**src/rtl/piso_serializer.sv**
```systemverilog
// piso_serializer: parallel-in/serial-out stage feeding the operand SIPO.
// Accepts WIDTH-bit words over load_valid/load_ready, buffers one pending
// word in a holding register and emits one bit per cycle with first/last
// framing. Back-to-back words stream with no idle cycle between frames.
//
// Ports:
//   clk, rst            clock, synchronous active-high reset
//   load_valid/ready    parallel word handshake, load_data is the word
//   data_out            current serial bit
//   out_valid/ready     serial handshake (out_ready=1 for a plain SIPO)
//   out_first/out_last  frame markers on the first / final bit
//   busy                shifter or holding register occupied
//
// Build option: define PISO_PARITY_EN to append an even-parity bit to every
// frame (frames become WIDTH+1 bits, out_last marks the parity bit).
module piso_serializer #(
    parameter int WIDTH     = 16,
    parameter bit LSB_FIRST = 1'b1
) (
    input  logic             clk,
    input  logic             rst,
    input  logic             load_valid,
    output logic             load_ready,
    input  logic [WIDTH-1:0] load_data,
    output logic             data_out,
    output logic             out_valid,
    input  logic             out_ready,
    output logic             out_first,
    output logic             out_last,
    output logic             busy
);

    localparam int CW = $clog2(WIDTH + 1);

    localparam logic [1:0] S_IDLE   = 2'd0;
    localparam logic [1:0] S_SHIFT  = 2'd1;
`ifdef PISO_PARITY_EN
    localparam logic [1:0] S_PARITY = 2'd2;
`endif

    localparam logic [CW-1:0] CNT_LAST = CW'(WIDTH - 1);

    logic [1:0]       state_q, state_d;
    logic [WIDTH-1:0] sh_q, sh_d;
    logic [WIDTH-1:0] hold_q, hold_d;
    logic             hold_full_q, hold_full_d;
    logic [CW-1:0]    cnt_q, cnt_d;
`ifdef PISO_PARITY_EN
    logic             par_q, par_d;
`endif

    logic active;
    logic last_bit;
    logic fire;
    logic accept;
    logic data_bit;

    // Outputs are forced quiet while rst is high, not only after the edge.
    assign active = (state_q != S_IDLE) && !rst;

`ifdef PISO_PARITY_EN
    assign last_bit = (state_q == S_PARITY);
    assign data_bit = (state_q == S_PARITY) ? par_q
                    : (LSB_FIRST ? sh_q[0] : sh_q[WIDTH-1]);
`else
    assign last_bit = (state_q == S_SHIFT) && (cnt_q == CNT_LAST);
    assign data_bit = LSB_FIRST ? sh_q[0] : sh_q[WIDTH-1];
`endif

    assign fire   = active && out_ready;
    assign accept = load_valid && load_ready;

    assign out_valid  = active;
    assign data_out   = active && data_bit;
    assign out_first  = active && (state_q == S_SHIFT) && (cnt_q == '0);
    assign out_last   = active && last_bit;
    assign load_ready = !hold_full_q && !rst;
    assign busy       = ((state_q != S_IDLE) || hold_full_q) && !rst;

    always_comb begin
        state_d     = state_q;
        sh_d        = sh_q;
        hold_d      = hold_q;
        hold_full_d = hold_full_q;
        cnt_d       = cnt_q;
`ifdef PISO_PARITY_EN
        par_d       = par_q;
`endif

        if (fire) begin
            sh_d  = LSB_FIRST ? (sh_q >> 1) : (sh_q << 1);
            cnt_d = cnt_q + CW'(1);
`ifdef PISO_PARITY_EN
            if ((state_q == S_SHIFT) && (cnt_q == CNT_LAST)) begin
                state_d = S_PARITY;
            end
`endif
        end

        if (fire && last_bit) begin
            // Frame ends this edge: held word wins over a fresh load.
            if (hold_full_q) begin
                sh_d        = hold_q;
                hold_full_d = 1'b0;
                cnt_d       = '0;
                state_d     = S_SHIFT;
`ifdef PISO_PARITY_EN
                par_d       = ^hold_q;
`endif
            end else if (accept) begin
                sh_d    = load_data;
                cnt_d   = '0;
                state_d = S_SHIFT;
`ifdef PISO_PARITY_EN
                par_d   = ^load_data;
`endif
            end else begin
                cnt_d   = '0;
                state_d = S_IDLE;
            end
        end else if (accept) begin
            if (state_q == S_IDLE) begin
                sh_d    = load_data;
                cnt_d   = '0;
                state_d = S_SHIFT;
`ifdef PISO_PARITY_EN
                par_d   = ^load_data;
`endif
            end else begin
                hold_d      = load_data;
                hold_full_d = 1'b1;
            end
        end
    end

    always_ff @(posedge clk) begin
        if (rst) begin
            state_q     <= S_IDLE;
            sh_q        <= '0;
            hold_q      <= '0;
            hold_full_q <= 1'b0;
            cnt_q       <= '0;
`ifdef PISO_PARITY_EN
            par_q       <= 1'b0;
`endif
        end else begin
            state_q     <= state_d;
            sh_q        <= sh_d;
            hold_q      <= hold_d;
            hold_full_q <= hold_full_d;
            cnt_q       <= cnt_d;
`ifdef PISO_PARITY_EN
            par_q       <= par_d;
`endif
        end
    end

endmodule

```
**config.mk**
```make
export PLATFORM = ihp-sg13g2
export DESIGN_NAME = piso_serializer
export DESIGN_NICKNAME = d
export VERILOG_FILES = /design/src/rtl/piso_serializer.sv
export SDC_FILE = /design/constraint.sdc
export NUM_CORES = 1
export LEC_CHECK = 0
export ABC_AREA = 1
export BUFFER_PORTS_ARGS = -buffer_cell sg13g2_buf_2
export CAP_MARGIN = 20
export CORE_MARGIN = 17
export CORE_UTILIZATION = 58
export DETAILED_ROUTE_END_ITERATION = 12
export PLACE_DENSITY_LB_ADDON = 0.15
export SLEW_MARGIN = 20
export SYNTH_ARGS = -nofsm -noshare
export SYNTH_HDL_FRONTEND = slang
export SYNTH_SLANG_ARGS = --single-unit
```
**constraint.sdc**
```tcl
create_clock -name clk -period 1.6 [get_ports clk]
set_input_delay 0.24 -clock clk [delete_from_list [all_inputs] [get_ports clk]]
set_output_delay 0.24 -clock clk [all_outputs]
set_load 0.05 [all_outputs]
```
==> flow_metrics.env, run 1 <==
export IMPL_status="finished, final reports clean"
export IMPL_placed_cells=368
export IMPL_arrival_ns=1.38
export IMPL_muxShareOfSynthArea_pct=0
export IMPL_final_cells=378
export IMPL_maxSlewViolCount=0
export IMPL_skew_ns=0.003722
export IMPL_grt_busiest_layer="Metal2"
export IMPL_numCtsBuffers=9
export IMPL_clkSlewWorstSetupHoldPaths_ns=0.04
export IMPL_cts_buffer_depth=2
export IMPL_synthTopCellsByCount="nor2_1, inv_1, dfrbpq_1, nand2_1, a21oi_1"
export IMPL_synth_most_common_cell="nor2_1"
export IMPL_portBuffers=25
export IMPL_htree_num_levels=3
export IMPL_wire_per_inst_um=17.75
export IMPL_synth_top_area_share_pct=48.68
export IMPL_synth_xor_area_share_pct=0
export IMPL_grt_max_degree=9
export IMPL_antenna_found_initial=0
export IMPL_drv_fanout=0
export IMPL_die_height_um=116.3
export IMPL_grt_pass1_wl_um=11300
export IMPL_power_total_w=0.001929
export IMPL_fin_tns_setup_ns=0
export IMPL_post_cts_setup_buffers=0
export IMPL_rsz0062_at_grt="no"
export IMPL_slew_headroom_pct=91.79
export IMPL_cts_root_buffer="buf_4"
export IMPL_tightestPinTransition_ns=0.2058
export IMPL_grt_use_metal3_pct=12.04
export IMPL_min_period_over_period_pct=79.95
export IMPL_yosys_area_top_type="dfrbpq_1"
export IMPL_netlist_area_um2=3925
export IMPL_setup_viol=0
export IMPL_vias=1927
export IMPL_io_pins=26
export IMPL_synth_compound_area_share_pct=11.56
export IMPL_cts_tree="done"
export IMPL_taps=0
export IMPL_syn_inst=297
export IMPL_nets=399
export IMPL_fp_coreArea_um2=6477
export IMPL_first_global_vias=2054
export IMPL_synthSimpleGateAreaFrac_pct=29.77
export IMPL_hpwl_um=5358
export IMPL_drive_gt1_share_pct=10.85
export IMPL_dieArea_um2=13520
export IMPL_hold_buffers=0
export IMPL_fin_util_pct=71.12
export IMPL_yosysUniqueCellTypes=21
export IMPL_dr_pass1_iters=4
export IMPL_stdcell_area_um2=4607
export IMPL_gr_usage_metal4_pct=0
export IMPL_critPathMaxFanout=8
export IMPL_powerDensity_nw_per_um2=418.7
export IMPL_hold_viol=0
export IMPL_crit_type="register to register"
export IMPL_start_util_pct=60.59
export IMPL_hold_path_class="input port to register"
export IMPL_fin_crit_ns=1.279
export IMPL_syn2layout_area_growth_pct=17.38
export IMPL_fillers=333
export IMPL_antenna_cells=0
export IMPL_synth_area_leaders="dfrbpq_1, nor2_1, a21oi_1"
export IMPL_drt_iter0_markers=108
export IMPL_cap_violations=0
export IMPL_cp_required_ns=1.70
export IMPL_grt_usage_pct=7.387
export IMPL_yosys_warnings=1
export IMPL_gp_congestion=0.4735
export IMPL_end_kind="register"
export IMPL_wirelength_um=6710
export IMPL_dpl_cell_area_um2=4471
export IMPL_ys_seq_elements=39
export IMPL_synth_ff_type="dfrbpq_1"
export IMPL_drcViolationCount=0
export IMPL_peakVddDrop_mv=9.260
export IMPL_viasPerCell=5.098
export IMPL_leakagePower_nw=134.3
export IMPL_postRouteAntennaNets=0
export IMPL_die_w_um=116.3
export IMPL_syn_area_per_cell_um2=13.21
export IMPL_num_rows=21
export IMPL_insertion_delay_ns=0.22
export IMPL_ctsResizeCount=0
export IMPL_synth_yosys_seq_area_share_pct=48.68
export IMPL_use_metal2_pct=18.31
export IMPL_grt_ovfl_total=0
export IMPL_startpoint_type="register"
export IMPL_clkSinkCount=39
export IMPL_synth_comb_area_leader="simple AND/OR/NAND/NOR gates"
export IMPL_fmax_mhz=781.7
-- kinds of logic (layout without fill, tap and decap cells) --
logic type | count (synthesis) | in the layout
flops | 39 | 39
other cells | 1 | 39
buf+inv | 62 | 105
compound gates | 50 | 50
simple gates | 145 | 145
-- flip-flops by register name, indices dropped and copies added (netlist names) --
name,cells
sh_q,16
hold_full_q,1
cnt_q,5
state_q,1
hold_q,16
-- layout make-up --
cell class / count / area, µm² / area share [%]
Sequential cell: 39 / 1911 / 41.47
Multi-Input combinational cell: 195 / 1622 / 35.21
Timing Repair Buffer: 47 / 386.5 / 8.389
Tie cell: 39 / 283.0 / 6.144
Inverter: 48 / 268.5 / 5.829
Clock buffer: 9 / 130.6 / 2.836
Clock inverter: 1 / 5.443 / 0.1182
-- through the flow --
stage | worst slack (ns) | hold slack, ns
3_3_place_gp | 0.2305 | 0.2775
4_1_cts | 0.3208 | 0.2138
2_1_floorplan | 0.2183 | 0.2658
6_report | 0.3208 | 0.2194
5_1_grt | 0.1634 | 0.2041
3_5_place_dp | 0.1589 | 0.2787
-- worst max-delay path, stage by stage, from the launching register on --
cell,delay (ns)
dfrbpq_1,0.21
nand2_1,0.08
nor2_1,0.10
nand3_1,0.20
nand2_1,0.20
buf_1,0.19
o21ai_1,0.09
a21oi_1,0.08
-- path summary, 6_finish.rpt --
path,end,slack (ns),from,depth (start not counted)
max,hold_q[8],0.32,cnt_q[2],7
min,sh_q[15],0.22,load_data[15],3
max reg2reg,hold_q[8],0.32,cnt_q[2],7
min reg2reg,hold_q[3],0.29,hold_q[3],2
-- power breakdown --
part	total [W]	switching (W)	internal, W
Clock	0.000424	0.000216	0.000208
Combinational	0.000144	0.0000896	0.0000547
Sequential	0.00136	0.00000835	0.00135
Total	0.00193	0.000314	0.00161
-- layout by cell type (no fill, tap or decap), types with 2 or more instances in the layout --
master / count
inv_1: 47
nor2b_1: 19
nor2_1: 55
nor3_1: 3
nor4_1: 2
a21oi_1: 33
buf_1: 22
nand2_2: 3
dfrbpq_1: 39
o21ai_1: 17
buf_2: 25
buf_4: 9
nand2_1: 38
nand3_1: 21
tiehi: 39
-- metal layers --
layer   wire, µm  up-vias
Metal1         -     1073
Metal2      3576      824
Metal3      2981       30
Metal4       152        0
Metal5         0        -
(Power assumes the default switching activity.)
==> run 2, diff against run 1 <==
- clock period: 1.6 -> 1.3 ns (I/O delays scaled with it)
==> flow_metrics.env, run 2 (synthesis results as in run 1) <==
export IMPL_status="finished, final reports clean"
export IMPL_postRouteAntennaNets=0
export IMPL_drt_iter0_markers=81
export IMPL_num_rows=21
export IMPL_fillers=351
export IMPL_cp_required_ns=1.40
export IMPL_grt_max_degree=9
export IMPL_antenna_cells=0
export IMPL_hold_viol=0
export IMPL_min_period_over_period_pct=94.26
export IMPL_dieArea_um2=13520
export IMPL_clkSlewWorstSetupHoldPaths_ns=0.04
export IMPL_wire_per_inst_um=17.42
export IMPL_vias=1920
export IMPL_fin_util_pct=71.76
export IMPL_cts_buffer_depth=2
export IMPL_skew_ns=0.003878
export IMPL_critPathMaxFanout=8
export IMPL_final_common_cell="nor2_1"
export IMPL_placed_cells=370
export IMPL_reg_top3="hold_q: 16 flops, sh_q: 16 flops, cnt_q: 5 flops"
export IMPL_tightestPinTransition_ns=0.1840
export IMPL_start_util_pct=60.59
export IMPL_final_cells=381
export IMPL_cts_root_buffer="buf_4"
export IMPL_end_kind="register"
export IMPL_portBuffers=25
export IMPL_setup_viol=0
export IMPL_first_global_vias=1918
export IMPL_startpoint_type="register"
export IMPL_powerDensity_nw_per_um2=508.1
export IMPL_drcViolationCount=0
export IMPL_hold_path_class="input port to register"
export IMPL_nets=402
export IMPL_gp_congestion=0.4747
export IMPL_fin_crit_ns=1.225
export IMPL_taps=0
export IMPL_fmax_mhz=816.1
export IMPL_io_pins=26
export IMPL_viasPerCell=5.039
export IMPL_drv_fanout=0
export IMPL_slew_headroom_pct=92.66
export IMPL_peakVddDrop_mv=5.874
export IMPL_htree_num_levels=3
export IMPL_drive_gt1_share_pct=12.34
export IMPL_grt_ovfl_total=0
export IMPL_numCtsBuffers=9
export IMPL_dr_pass1_iters=4
export IMPL_die_height_um=116.3
export IMPL_mostFrequentLayoutCells="nor2_1, inv_1, dfrbpq_1, tiehi, nand2_1"
export IMPL_grt_pass1_wl_um=10820
export IMPL_die_w_um=116.3
export IMPL_maxSlewViolCount=0
export IMPL_wirelength_um=6637
export IMPL_fp_coreArea_um2=6477
export IMPL_hpwl_um=5340
export IMPL_arrival_ns=1.32
export IMPL_clkSinkCount=39
export IMPL_cap_violations=0
export IMPL_leakagePower_nw=129.2
export IMPL_grt_usage_pct=7.102
export IMPL_antenna_found_initial=0
export IMPL_syn2layout_area_growth_pct=18.45
export IMPL_cts_tree="done"
export IMPL_insertion_delay_ns=0.22
export IMPL_crit_type="register to register"
-- run 2: repair_timing --
| action | 4_1_cts | 5_1_grt |
|---|---|---|
| resized for setup | 0 | 1 |
| hold buffers | 0 | 0 |
| setup buffers | 0 | 1 |
| endpoints found under the setup margin | 0 | 28 |
| endpoints found under the hold margin | 0 | 0 |
-- run 2: per-stage QoR --
stage               TNS (ns)  power (W)  hold WS, ns  setup slack [ns]  area [µm²]
floorplan                  0   0.001811       0.2658           0.01048        4206
global placement           0   0.001866       0.2768           0.09230        4494
detailed placement         0   0.001871       0.2809           0.03270        4494
CTS                        0   0.002381       0.1654           0.01567        4630
global route        -0.09547   0.002453       0.1652          -0.03172        4648
finish                     0   0.002362       0.1786           0.07461        4648
-- run 2: cell type report --
cell class              count  area (µm²)  area share, %
clock inverters             1       5.443         0.1171
multi-input cells         195        1629          35.05
clock buffers               9       130.6          2.810
flip-flops and latches     39        1911          41.10
inverters                  48       268.5          5.777
tie cells                  39       283.0          6.089
repair buffers             50       420.9          9.055
-- run 2: worst paths after layout --
check                     start   endpoint  slack (ns)  depth (start not counted)
hold / removal    load_data[15]   sh_q[15]        0.18                          3
setup reg to reg       cnt_q[3]    sh_q[7]        0.07                          9
setup / recovery       cnt_q[3]    sh_q[7]        0.07                          9
hold reg to reg       hold_q[3]  hold_q[3]        0.29                          2
-- run 2: report_power, final --
part           total (W)  internal, W  switching (W)
logic           0.000179    0.0000687       0.000111
registers        0.00168      0.00167      0.0000106
clock network   0.000507     0.000256       0.000251
total            0.00236      0.00199       0.000372
-- run 2: critical path, cell delays in order, from the launching register on --
cell and delay [ns]:
dfrbpq_1 0.21, nand2_1 0.08, nor2_1 0.13, nand3_1 0.12
buf_4 0.12, nand2_2 0.06, nand2_2 0.07, buf_1 0.15
nand2_1 0.06, nor2b_1 0.11
-- run 2: metal layers --
metal / global-route usage (%) / wire length (µm)
Metal2: 18.55 / 3496
Metal3: 10.87 / 2956
Metal4: 0 / 184
Metal5: 0 / 0
==> run 3, diff against run 2 <==
- PLACE_DENSITY: not set -> 0.81
- PLACE_DENSITY_LB_ADDON: 0.15 -> not set
==> flow_metrics.env, run 3 (synthesis results as in run 1) <==
export IMPL_status="finished, final reports clean"
export IMPL_fin_hold_ws_ns=0.1675
export IMPL_fin_util_pct=72.49
export IMPL_clkSlewWorstSetupHoldPaths_ns=0.04
export IMPL_nets=403
export IMPL_cts_root_buffer="buf_4"
export IMPL_io_pins=26
export IMPL_wire_per_inst_um=17.04
export IMPL_grt_pass1_wl_um=10810
export IMPL_antenna_cells=0
export IMPL_tightestPinTransition_ns=0.1735
export IMPL_crit_type="register to register"
export IMPL_cp_required_ns=1.40
export IMPL_gp_congestion=0.4870
export IMPL_hold_path_class="input port to register"
export IMPL_leakagePower_nw=127.4
export IMPL_mostFrequentLayoutCells="nor2_1, inv_1, dfrbpq_1, tiehi, nand2_1"
export IMPL_arrival_ns=1.28
export IMPL_numCtsBuffers=9
export IMPL_final_cells=382
export IMPL_skew_ns=0.004015
export IMPL_postRouteAntennaNets=0
export IMPL_grt_usage_pct=7.072
export IMPL_fin_tns_setup_ns=0
export IMPL_setup_viol=0
export IMPL_placed_cells=372
export IMPL_fp_coreArea_um2=6477
export IMPL_fin_crit_ns=1.180
export IMPL_die_w_um=116.3
export IMPL_final_common_cell="nor2_1"
export IMPL_end_kind="register"
export IMPL_cts_tree="done"
export IMPL_powerDensity_nw_per_um2=507.4
export IMPL_portBuffers=25
export IMPL_cap_violations=0
export IMPL_seqCellArea_um2=1911
export IMPL_drv_fanout=0
export IMPL_wirelength_um=6508
export IMPL_dr_pass1_iters=4
export IMPL_start_util_pct=60.59
export IMPL_htree_num_levels=3
export IMPL_grt_ovfl_total=0
export IMPL_num_rows=21
export IMPL_multi_input_area_um2=1629
export IMPL_drcViolationCount=0
export IMPL_fmax_mhz=847.8
export IMPL_reg_top3="hold_q: 16 flops, sh_q: 16 flops, cnt_q: 5 flops"
export IMPL_hold_depth=3
export IMPL_insertion_delay_ns=0.23
export IMPL_startpoint_type="register"
export IMPL_grt_max_degree=9
export IMPL_antenna_found_initial=0
export IMPL_taps=0
export IMPL_slew_headroom_pct=93.08
export IMPL_critPathMaxFanout=7
export IMPL_clkSinkCount=39
export IMPL_r2r_setup_slack_ns=0.12
export IMPL_ctsResizeCount=0
export IMPL_cts_buffer_depth=2
export IMPL_maxSlewViolCount=0
export IMPL_syn2layout_area_growth_pct=19.65
export IMPL_drive_gt1_share_pct=12.57
export IMPL_die_height_um=116.3
export IMPL_power_total_w=0.002383
export IMPL_hpwl_um=5230
export IMPL_drt_iter0_markers=87
export IMPL_rsz0062_at_grt="no"
export IMPL_viasPerCell=4.945
export IMPL_vias=1889
export IMPL_first_global_vias=2000
export IMPL_hold_buffers=0
export IMPL_peakVddDrop_mv=3.529
export IMPL_post_cts_setup_buffers=0
export IMPL_fillers=336
export IMPL_reg2reg_depth=8
export IMPL_hold_viol=0
export IMPL_min_period_over_period_pct=90.73
export IMPL_dieArea_um2=13520
[run 3: cell types whose count changed in the layout (fill, tap and decap cells not counted)]
cell   delta
buf_2     -1
buf_8     +3
buf_4     -1
[run 3: metrics by stage]
stage / instance area [µm²] / worst slack, ns
2_1_floorplan: 4206 / 0.01048
3_3_place_gp: 4556 / 0.1332
3_5_place_dp: 4556 / 0.06041
4_1_cts: 4692 / 0.08656
5_1_grt: 4696 / 0.006380
6_report: 4696 / 0.1205
[run 3: cell type report]
cell class	count	share of cell area, %
multi-input combinational	195	34.70
clock inverter	1	0.1159
clock buffer	9	2.782
inverter	48	5.719
tie	39	6.028
timing repair buffer	51	9.969
sequential	39	40.69
[run 3: per-layer routing]
layer   GRT usage, %  wire (µm)  vias up
Metal4        0.3858        159        3
Metal1             -          -     1086
Metal2         17.43       3382      768
Metal3         11.31       2941       32
Metal5             0         24        -
[run 3: worst paths after layout]
kind | end | from
max | sh_q[0] | cnt_q[3]
max reg2reg | sh_q[0] | cnt_q[3]
min reg2reg | hold_q[6] | hold_q[6]
min | sh_q[15] | load_data[15]
[run 3: power by group]
group / total (W) / internal, W / switching (W)
logic: 0.000182 / 0.0000718 / 0.000110
registers: 0.00167 / 0.00166 / 0.00000985
clock network: 0.000526 / 0.000256 / 0.000271
[run 3: worst max-delay path: stages (launching register included)]
cell      delay, ns
dfrbpq_1       0.21
nand2_1        0.08
nor2_1         0.10
nand3_1        0.19
nand2_2        0.10
nand2_2        0.07
buf_1          0.14
nand2_1        0.06
nor2b_1        0.11
